File: config.mk
export PLATFORM = ihp-sg13g2
export DESIGN_NAME = posit_decode_arbiter
export DESIGN_NICKNAME = d
export VERILOG_FILES = /design/src/rtl/posit_decode_arbiter_pkg.sv /design/src/rtl/posit_decode_8bit.sv /design/src/rtl/posit_decode_arbiter_rr_pick.sv /design/src/rtl/posit_decode_arbiter.sv
export SDC_FILE = /design/constraint.sdc
export NUM_CORES = 1
export LEC_CHECK = 0
export BUFFER_PORTS_ARGS = -buffer_cell sg13g2_buf_1
export CORE_UTILIZATION = 40
export CTS_CLUSTER_DIAMETER = 30
export DETAILED_ROUTE_END_ITERATION = 10
export GPL_TIMING_DRIVEN = 0
export PLACE_DENSITY = 0.58
export SLEW_MARGIN = 20
export SYNTH_ARGS = -nofsm -noshare
export SYNTH_HDL_FRONTEND = slang
export SYNTH_HIERARCHICAL = 1
export SYNTH_SLANG_ARGS = --single-unit
File: constraint.sdc
create_clock -name clk -period 3.8 [get_ports clk]
set_input_delay 0.38 -clock clk [delete_from_list [all_inputs] [get_ports clk]]
set_output_delay 0.38 -clock clk [all_outputs]
set_load 0.02 [all_outputs]
File: src/rtl/posit_decode_arbiter_pkg.sv
// Shared widths and uposit field layout for the posit decode arbiter.
package posit_pkg;
  localparam int POSIT_W    = 8;
  localparam int UPOSIT_W   = 12;
  localparam int NAR_BIT    = 11;
  localparam int ZERO_BIT   = 10;
  localparam int SIGN_BIT   = 9;
  localparam int EXP_MSB    = 8;
  localparam int EXP_LSB    = 5;
  localparam int FRAC_MSB   = 4;
  localparam int FRAC_LSB   = 0;
  localparam int XFER_CNT_W = 16;
endpackage

File: src/rtl/posit_decode_8bit.sv
// Combinational posit<8,0> decoder into the unpacked 12-bit uposit form.
module posit_decode_8bit
  import posit_pkg::*;
(
  input  logic [POSIT_W-1:0]  posit_i,
  output logic [UPOSIT_W-1:0] uposit_o
);
  logic [7:0] mag;
  logic [6:0] body, rem;
  logic [3:0] run;
  logic       rbit, done;

  always_comb begin
    uposit_o = '0;
    mag      = posit_i[7] ? (~posit_i + 8'd1) : posit_i;
    body     = mag[6:0];
    rbit     = body[6];
    run      = '0;
    done     = 1'b0;
    for (int i = 6; i >= 0; i--) begin
      if (!done && body[i] == rbit) run = run + 4'd1;
      else done = 1'b1;
    end
    // Drop the regime run and its terminator; what remains is the fraction.
    rem = body << (run + 4'd1);
    if (posit_i == 8'h00) begin
      uposit_o[ZERO_BIT] = 1'b1;
    end else if (posit_i == 8'h80) begin
      uposit_o[NAR_BIT] = 1'b1;
    end else begin
      uposit_o[SIGN_BIT]          = posit_i[7];
      uposit_o[EXP_MSB:EXP_LSB]   = rbit ? (run + 4'd5) : (4'd6 - run);
      uposit_o[FRAC_MSB:FRAC_LSB] = rem[6:2];
    end
  end
endmodule

File: src/rtl/posit_decode_arbiter_rr_pick.sv
// Rotating priority encoder: first set bit of elig_i at or above ptr_i, with wrap.
module rr_pick #(
  parameter int N  = 4,
  parameter int IW = 2
) (
  input  logic [N-1:0]  elig_i,
  input  logic [IW-1:0] ptr_i,
  output logic [IW-1:0] idx_o,
  output logic          found_o
);
  logic [IW-1:0] cand;

  always_comb begin
    idx_o   = '0;
    found_o = 1'b0;
    cand    = '0;
    // Walk offsets high to low so the smallest offset from ptr wins.
    for (int i = N - 1; i >= 0; i--) begin
      cand = IW'((int'(ptr_i) + i) % N);
      if (elig_i[cand]) begin
        idx_o   = cand;
        found_o = 1'b1;
      end
    end
  end
endmodule

File: src/rtl/posit_decode_arbiter.sv
// Round-robin arbiter sharing one posit decoder among NREQ requesters,
// with a single registered output slot that refills while draining.
module posit_decode_arbiter
  import posit_pkg::*;
#(
  parameter int NREQ = 4,
  parameter int IDW  = $clog2(NREQ)
) (
  input  logic                             clk,
  input  logic                             rst,
  input  logic [NREQ-1:0]                  req_mask,
  input  logic [NREQ-1:0]                  req_valid,
  input  logic [NREQ-1:0][POSIT_W-1:0]     req_posit,
  output logic [NREQ-1:0]                  req_ready,
  output logic                             out_valid,
  input  logic                             out_ready,
  output logic [UPOSIT_W-1:0]              out_uposit,
  output logic [IDW-1:0]                   out_id,
  output logic [XFER_CNT_W-1:0]            xfer_count
);
  logic [NREQ-1:0]       elig;
  logic [IDW-1:0]        g, ptr_q, ptr_d, out_id_q, out_id_d;
  logic                  found, can_accept, grant;
  logic                  out_valid_q, out_valid_d;
  logic [UPOSIT_W-1:0]   dec_up, out_uposit_q, out_uposit_d;
  logic [XFER_CNT_W-1:0] cnt_q, cnt_d;

  assign elig       = req_valid & req_mask;
  assign can_accept = ~out_valid_q | out_ready;
  assign grant      = found & can_accept & ~rst;

  rr_pick #(.N(NREQ), .IW(IDW)) u_pick (
    .elig_i (elig),
    .ptr_i  (ptr_q),
    .idx_o  (g),
    .found_o(found)
  );

  posit_decode_8bit u_dec (
    .posit_i (req_posit[g]),
    .uposit_o(dec_up)
  );

  always_comb begin
    req_ready = '0;
    if (grant) req_ready[g] = 1'b1;
  end

  always_comb begin
    out_valid_d  = out_valid_q;
    out_uposit_d = out_uposit_q;
    out_id_d     = out_id_q;
    ptr_d        = ptr_q;
    cnt_d        = cnt_q;
    if (grant) begin
      out_valid_d  = 1'b1;
      out_uposit_d = dec_up;
      out_id_d     = g;
      ptr_d        = (g == IDW'(NREQ - 1)) ? '0 : g + 1'b1;
      cnt_d        = (cnt_q == '1) ? cnt_q : cnt_q + 1'b1;
    end else if (out_ready) begin
      out_valid_d  = 1'b0;
    end
  end

  always_ff @(posedge clk) begin
    if (rst) begin
      out_valid_q  <= 1'b0;
      out_uposit_q <= '0;
      out_id_q     <= '0;
      ptr_q        <= '0;
      cnt_q        <= '0;
    end else begin
      out_valid_q  <= out_valid_d;
      out_uposit_q <= out_uposit_d;
      out_id_q     <= out_id_d;
      ptr_q        <= ptr_d;
      cnt_q        <= cnt_d;
    end
  end

  assign out_valid  = out_valid_q;
  assign out_uposit = out_uposit_q;
  assign out_id     = out_id_q;
  assign xfer_count = cnt_q;
endmodule

==> qor.yml, run 1 <==
skew_ps: 4.817
postRouteAntennaNets: 0
status: "complete, no violations"
postCtsHoldBufs: 0
crit_type: "in2reg"
die-width_um: 146.4
wl_um: 12060
grt_pass1_wl_um: 19560
critPathArrivalTime_ps: 3600
synth_cells: 360
grt_max_degree: 9
max_freq_mhz: 285.4
place_inst: 489
p_leak_nw: 394.0
total_power_mw: 1.056
final_common_cell: "buf_1"
drv_slew: 0
cp_cell_sequence: "buf_1 -> and2_1 -> nand3b_1 -> o21ai_1 -> a221oi_1 -> buf_1 -> buf_1 -> buf_2 -> mux4_1 -> buf_8 -> or4_1 -> o21ai_1 -> xnor2_1 -> mux2_1 -> a221oi_1 -> buf_2 -> buf_1 -> mux2_1 -> and2_1 -> nand3_1 -> o21ai_1 -> nand2_1 -> a21oi_1"
fill_cells: 763
worstSkewPairLatency_ps: 220
clk_path_buf_depth: 2
path_max_fanout: 8
hold_viol: 0
drtIter0Drc: 213
ys_seq_elements: 33
cts_max_level: 3
grt_pass1_vias: 3104
grt_use_total_pct: 7.883
critPathTopFamily: "buffers and inverters"
cts-root-buf: "buf_4"
ys_seq_area_share_pct: 32.58
crit_top_cell: "buf_1"
dp_hpwl_um: 10120
critPathMaxStageDelay_ps: 280
vias: 2950
grt-ovfl-total: 0
core_area_mm2: 0.01215
rsz0062_at_grt: "false"
nets: 544
gp_congestion: 0.5432
vdd_drop_max_uv: 2604
drv_fanout: 0
crit_path_start_kind: "input pin"
hold_path.class: "reg2reg"
stdcell_count: 506
endpoint_kind: "register"
power_density_mw_per_mm2: 173.6
ioPinCount: 78
wl_per_cell_um: 23.82
path_buf_inv: 7
syn-cell-area_mm2: 0.004962
die_y_um: 146.4
synth_warnings: 5
relSlewSlack_pct: 84.58
syn_avg_cell_area_um2: 13.78
layout-drive-gt1-share_pct: 6.522
post-route-min-period_ps: 3504
antenna_found_initial: 0
fp-row-count: 29
finalSetupViolations: 0
clk_pin_slew_worst_paths_ps: 40
cp_slowest_cell: "mux4_1"
area_growth_pct: 22.52
numClockSinks: 33
drc: 0
final_cell_mix: "buf_1 (108), nand2_1 (45), a21oi_1 (36), dfrbpq_1 (33), tiehi (33)"
yosysUniqueCellTypes: 38
crit_required_ps: 3900
timing.final.crit_share_pct: 92.20
utilization_pct: 50.02
dr.pass1.iters: 4
dieArea_mm2: 0.02143
numCtsBuffers: 9
nWellTaps: 0
num_antenna_cells: 0
cts_tree: "built"
start_util_pct: 40.83
synth_ff_type: "dfrbpq_1"
via_per_inst: 5.830
tightest_slew_ps: 386.7
maxCapViolCount: 0
io_buffers: 77
-- worst paths after layout --
path	from	end	slack [ps]	cells past startpoint
setup / recovery	req_mask[3]	out_uposit[4]	300	23
hold / removal	out_uposit[5]	out_uposit[5]	300	2
setup reg to reg	ptr_q[1]	out_uposit[4]	450	21
hold reg to reg	out_uposit[5]	out_uposit[5]	300	2
-- power breakdown --
part / switching (mW) / total, mW / internal [mW]
sequential: 0.0111 / 0.514 / 0.503
combinational: 0.212 / 0.362 / 0.150
clock: 0.0873 / 0.180 / 0.0922
total: 0.311 / 1.06 / 0.744
-- flip-flops by register name, summed over array words and instances (netlist names) --
signal and cells:
out_valid 1, xfer_count 16, ptr_q 2, out_id 2, out_uposit 12
-- layer usage --
layer	wire (um)	global-route usage, %
Metal5	0	0
Metal4	231	0.1080
Metal3	5447	12.53
Metal2	6377	19.78
-- synthesized netlist by cell type, drive strengths merged, types with 9 or more instances --
cell    count  area (um^2)
a21oi      36        326.6
mux2        9        165.1
nor3       19        179.6
nor4       11        141.5
nor2       33        243.1
inv        17        92.53
o21ai      28        254.0
nand3      15        136.1
nand2b      9        81.65
and2       12        108.9
buf        25        243.1
nand4      10        108.9
nand2      45        326.6
dfrbpq     33         1617
-- cell families (layout without fill, tap and decap cells) --
group | Yosys count | in the layout | share of synthesized area, %
buffers and inverters | 42 | 156 | 6.764
multiplexers | 17 | 17 | 9.470
AND/OR/NAND/NOR | 183 | 183 | 33.89
XOR/XNOR | 5 | 5 | 1.463
AO/OA/AOI/OAI | 79 | 79 | 15.68
other | 1 | 33 | 0.1463
flip-flops | 33 | 33 | 32.58
-- through the flow --
step	setup WS [ps]	hold WS (ps)	cell area (um^2)	setup TNS (ps)
floorplan	649.7	321.2	5195	0
global placement	161.7	288.0	5753	0
detailed placement	-41.12	289.1	5899	-41.12
CTS	190.5	302.4	6067	0
global route	3.964	316.3	6080	0
finish	296.4	298.5	6080	0
-- worst register-to-register path, stage delays in order (launching register included) --
cell	delay [ps]
dfrbpq_1	230
nand3b_1	70
o21ai_1	60
a221oi_1	120
buf_1	170
buf_1	160
buf_2	200
mux4_1	280
buf_8	90
or4_1	230
o21ai_1	170
xnor2_1	140
mux2_1	210
a221oi_1	230
buf_2	150
buf_1	170
mux2_1	140
and2_1	100
nand3_1	80
o21ai_1	80
nand2_1	80
a21oi_1	70
-- timing repair --
action / in CTS / in global routing
endpoints found under the setup margin: 0 / 4
setup buffers: 0 / 1
gates resized for setup: 0 / 2
-- layout make-up --
class	count	area, um^2	area share [%]
Clock buffer	9	130.6	2.149
Tie cell	33	239.5	3.939
Clock inverter	7	38.10	0.6267
Inverter	17	92.53	1.522
Buffer	25	243.1	3.999
Multi-Input combinational cell	284	3006	49.45
Timing Repair Buffer	98	713.1	11.73
Sequential cell	33	1617	26.59
Power figures use the tool's default switching activity.
==> inputs of run 2 (changes only) <==
--- a/config.mk
+++ b/config.mk
@@ -7,6 +7,7 @@
 export LEC_CHECK = 0
 export BUFFER_PORTS_ARGS = -buffer_cell sg13g2_buf_1
 export CORE_UTILIZATION = 40
+export CTS_BUF_LIST = sg13g2_buf_8
 export CTS_CLUSTER_DIAMETER = 30
 export DETAILED_ROUTE_END_ITERATION = 10
 export GPL_TIMING_DRIVEN = 0
==> run 2 against run 1 <==
Effect of this change: worst hold slack lost 3.9 ps; wire length grew 0.30%; design area grew 1.6%; flip-flop and latch count is the same; sequential power is essentially flat; core utilization grew 0.78 points; global-route usage grew 0.079 points; die area is the same; critical path type unchanged; clock power grew 58%; first-iteration DRC count shrank 15%; non-clock buffer count grew 1; largest power group unchanged.
==> qor.yml, run 2 (same netlist as run 1, synthesis figures left out) <==
status: "complete, no violations"
wl_um: 12090
wl_metal3_um: 5479
die_y_um: 146.4
clk_pin_slew_worst_paths_ps: 30
p_leak_nw: 391.2
maxCapViolCount: 0
dr.pass1.iters: 4
dieArea_mm2: 0.02143
finalSetupViolations: 0
tightest_slew_ps: 398.4
fp-row-count: 29
drc: 0
final_common_cell: "buf_1"
wl_per_cell_um: 23.85
numClockSinks: 33
place_inst: 489
io_buffers: 77
post-route-min-period_ps: 3504
nets: 545
hold_viol: 0
crit_path_start_kind: "input pin"
drv_fanout: 0
cts-root-buf: "buf_8"
wl_metal2_um: 6237
drtIter0Drc: 182
dp_hpwl_um: 10120
grt_pass1_wl_um: 19660
rsz0062_at_grt: "false"
max_freq_mhz: 285.4
antenna_found_initial: 0
critPathArrivalTime_ps: 3550
largest_reg_flops: 16
drv_slew: 0
cts_tree: "built"
path_max_fanout: 8
fin_tns_setup_ps: 0
utilization_pct: 50.80
start_util_pct: 40.83
ioPinCount: 78
die-width_um: 146.4
endpoint_kind: "register"
nWellTaps: 0
grt_max_degree: 9
layout-drive-gt1-share_pct: 6.509
hold_path.class: "reg2reg"
crit_type: "in2reg"
grt_pass1_vias: 3107
worstSkewPairLatency_ps: 170
cts_max_level: 3
num_antenna_cells: 0
stdcell_count: 507
power_density_mw_per_mm2: 188.2
grt_use_total_pct: 7.962
gp_congestion: 0.5432
skew_ps: 2.915
crit_required_ps: 3850
grt-ovfl-total: 0
vdd_drop_max_uv: 1917
vias: 2977
final_cell_mix: "buf_1 (109), nand2_1 (45), a21oi_1 (36), dfrbpq_1 (33), tiehi (33)"
area_growth_pct: 24.42
relSlewSlack_pct: 84.11
timing.final.crit_share_pct: 92.22
dr_wl_metal4_um: 374
clk_path_buf_depth: 2
postRouteAntennaNets: 0
core_area_mm2: 0.01215
via_per_inst: 5.872
numCtsBuffers: 9
## run 2: changes by cell type in the layout (fill, tap and decap cells not counted), sizes merged
cell / previous run / this run
buf: 132 / 133
## run 2: per-stage QoR
| step | worst slack [ps] | power [mW] | hold slack, ps | area [um^2] |
|---|---|---|---|---|
| 2_1_floorplan | 649.7 | 0.7767 | 321.2 | 5195 |
| 3_5_place_dp | -41.12 | 0.8775 | 289.1 | 5899 |
| 5_1_grt | 11.20 | 1.230 | 312.0 | 6174 |
| 6_report | 295.7 | 1.162 | 294.6 | 6174 |
| 3_3_place_gp | 161.7 | 0.8562 | 288.0 | 5753 |
| 4_1_cts | 138.9 | 1.162 | 298.6 | 6149 |
## run 2: layout make-up
type | instances | area [um^2]
Buffer | 25 | 243.1
Timing Repair Buffer | 99 | 725.8
Fill cell | 756 | 5980
Inverter | 17 | 92.53
Multi-Input combinational cell | 284 | 3006
Tie cell | 33 | 239.5
Sequential cell | 33 | 1617
Clock buffer | 9 | 212.3
Clock inverter | 7 | 38.10
## run 2: timing repair
| item | in CTS | in global routing |
|---|---|---|
| resized for setup | 0 | 3 |
| setup endpoints to repair | 0 | 5 |
| hold buffers | 0 | 0 |
| setup buffers | 0 | 2 |
## run 2: path summary, 6_finish.rpt
kind	cells after the start	endpoint	slack, ps	startpoint
max reg2reg	21	out_uposit[4]	500	ptr_q[1]
max	23	out_uposit[4]	300	req_mask[3]
min reg2reg	2	out_uposit[5]	290	out_uposit[5]
min	2	out_uposit[5]	290	out_uposit[5]
## run 2: worst max-delay path, stage by stage
cell	delay [ps]
buf_1	50
and2_1	140
nand3b_1	100
o21ai_1	60
a221oi_1	120
buf_1	170
buf_1	170
buf_4	170
mux4_1	260
buf_8	90
or4_1	230
o21ai_1	170
xnor2_1	140
mux2_1	210
a221oi_1	230
buf_2	150
buf_1	170
mux2_1	140
and2_1	100
nand3_1	80
o21ai_1	80
nand2_1	80
a21oi_1	70
## run 2: metal layers
metal | up-vias | global-route usage, % | part of all wire (%)
Metal1 | 1586 | - | -
Metal2 | 1323 | 20.00 | 52
Metal5 | - | 0 | 0
Metal3 | 68 | 12.56 | 45
Metal4 | 0 | 0.2159 | 3.1
## run 2: report_power, final
part	switching (mW)	internal, mW
Sequential	0.0110	0.504
Combinational	0.212	0.151
Clock	0.105	0.179
Total	0.327	0.834
==> inputs of run 3 (changes only) <==
--- a/config.mk
+++ b/config.mk
@@ -12,6 +12,7 @@
 export DETAILED_ROUTE_END_ITERATION = 10
 export GPL_TIMING_DRIVEN = 0
 export PLACE_DENSITY = 0.58
+export REMOVE_ABC_BUFFERS = 1
 export SLEW_MARGIN = 20
 export SYNTH_ARGS = -nofsm -noshare
 export SYNTH_HDL_FRONTEND = slang
==> run 3 against run 2 <==
Effect of this change: via count decreased by 2.1%; power decreased by 2.3%; critical endpoint is now out_uposit[2]; non-clock buffer count decreased by 10; core utilization decreased by 1.1 points; largest cell class unchanged; sequential power about the same; final cell count decreased by 2.0%; design area decreased by 2.2%; global-route usage decreased by 0.56 points; sequential share of layout area increased by 0.59 points; highest routed layer unchanged; setup slack got worse by 15 ps; flip-flop and latch count unchanged; die area unchanged.
==> qor.yml, run 3 (same netlist as run 1, synthesis figures left out) <==
via_per_inst: 5.865
vias: 2915
dr.pass1.iters: 4
fp-row-count: 29
crit_required_ps: 3840
antenna_found_initial: 0
maxCapViolCount: 0
p_leak_nw: 397.4
start_util_pct: 40.83
status: "complete, no violations"
min_from: "out_uposit[0]"
pre_cts_ws_ps: -5.327
die-width_um: 146.4
wl_per_cell_um: 22.68
rsz0062_at_grt: "false"
utilization_pct: 49.68
gp_congestion: 0.6022
numClockSinks: 33
final_cell_mix: "buf_1 (112), nand2_1 (45), a21oi_1 (36), dfrbpq_1 (33), tiehi (33)"
r2r_start: "ptr_q[1]"
grt_pass1_vias: 3103
clk_path_buf_depth: 2
cp_slowest_cell: "mux4_1"
drtIter0Drc: 218
endpoint_kind: "register"
timing.final.crit_share_pct: 92.61
crit_path_start_kind: "input pin"
power_frac_comb_pct: 29.6
skew_ps: 2.259
postCtsSetupRepairBufs: 0
hold_viol: 0
worstSkewPairLatency_ps: 170
p_sw_mw: 0.3171
drv_fanout: 0
vdd_drop_max_uv: 2033
r2r_end: "out_uposit[2]"
critPathTopFamily: "buffers and inverters"
fin_ws_ps: 280.9
clk_pin_slew_worst_paths_ps: 30
path_buf_inv: 6
hold_depth: 2
grt_max_degree: 9
switching_share_pct: 27.92
io_buffers: 77
grt-ovfl-total: 0
num_antenna_cells: 0
cts_max_level: 3
fill_cells: 772
postRouteAntennaNets: 0
ioPinCount: 78
cts_tree: "built"
nets: 535
cts-root-buf: "buf_8"
p_int_mw: 0.8183
pwr-share-clk_pct: 25.1
largest_reg_flops: 16
dp_hpwl_um: 9316
total_power_mw: 1.136
hold_path.class: "reg2reg"
grt_use_total_pct: 7.406
area_growth_pct: 21.68
path_max_fanout: 8
nWellTaps: 0
numCtsBuffers: 9
post-route-min-period_ps: 3519
crit_type: "in2reg"
reg2regPathDepth: 20
relSlewSlack_pct: 84.29
layout-drive-gt1-share_pct: 3.823
power_density_mw_per_mm2: 188.1
crit_top_cell: "buf_1"
critPathMaxStageDelay_ps: 330
core_area_mm2: 0.01215
final_common_cell: "buf_1"
r2r_slack_ps: 460
drv_slew: 0
p_seq_share_pct: 45.3
wl_um: 11270
finalSetupViolations: 0
tightest_slew_ps: 394.0
grt_pass1_wl_um: 18570
die_y_um: 146.4
critPathArrivalTime_ps: 3560
cp_cell_sequence: "buf_1 -> and2_1 -> nand2b_1 -> o21ai_1 -> a221oi_1 -> buf_1 -> mux4_1 -> buf_1 -> buf_1 -> nand2b_1 -> nor3_1 -> or3_1 -> a221oi_1 -> a221oi_1 -> buf_1 -> buf_1 -> mux2_1 -> nand2_1 -> a21oi_1 -> o21ai_1 -> nand2_1 -> a21oi_1"
drc: 0
holdPathEnd: "out_uposit[0]"
max_freq_mhz: 284.2
dieArea_mm2: 0.02143
[run 3: how the worst max path moves through the flow]
stage                           start       endpoint  slack, ps  cells past startpoint
after global placement    req_mask[3]  out_uposit[2]      -1190                     17
after global routing      req_mask[3]  out_uposit[2]         20                     22
after CTS                 req_mask[3]  out_uposit[2]        180                     24
final                     req_mask[3]  out_uposit[2]        280                     22
after detailed placement  req_mask[3]  out_uposit[2]         -5                     24
after floorplan           req_mask[3]  out_uposit[2]       -500                     16
[run 3: cell type report]
type	count	area, um^2	share of cell area (%)
Tie cell	33	239.5	3.966
Multi-Input combinational cell	284	3003	49.73
Sequential cell	33	1617	26.77
Timing Repair Buffer	114	836.4	13.85
Clock inverter	7	38.10	0.6310
Inverter	17	92.53	1.532
Clock buffer	9	212.3	3.516
[run 3: power groups by stage]
| stage | Combinational (mW) | Sequential, mW | Clock, mW |
|---|---|---|---|
| 6_report | 0.337 | 0.514 | 0.285 |
| 5_1_grt | 0.374 | 0.517 | 0.309 |
| 4_1_cts | 0.335 | 0.515 | 0.291 |
| 3_5_place_dp | 0.334 | 0.519 | 0 |
| 3_3_place_gp | 0.313 | 0.518 | 0 |
| 2_1_floorplan | 0.224 | 0.530 | 0 |
[run 3: metrics by stage]
step                cells  instance area [um^2]  TNS [ps]  hold slack (ps)
floorplan             367                  4952     -2521            314.3
global placement      444                  5510     -7167            283.6
detailed placement    481                  5779    -5.327            289.8
CTS                   497                  6029         0            296.9
global route          497                  6038         0            315.9
finish                497                  6038         0            292.3
[run 3: what timing repair did]
action	CTS	global route
gates resized for setup	0	3
setup endpoints to repair	0	5
hold buffers	0	0
[run 3: worst register-to-register path: stages, from the launching register on]
cell	delay (ps)
dfrbpq_1	260
nand2b_1	110
a21oi_1	70
a221oi_1	120
buf_1	270
mux4_1	330
buf_1	170
buf_1	170
nand2b_1	150
nor3_1	160
or3_1	120
a221oi_1	70
a221oi_1	250
buf_1	210
buf_1	180
mux2_1	210
nand2_1	50
a21oi_1	70
o21ai_1	110
nand2_1	70
a21oi_1	60
[run 3: routing by layer]
layer / track usage [%] / wire length [um]
Metal5: 0 / 0
Metal2: 17.88 / 5807
Metal4: 0 / 115
Metal3: 12.38 / 5352
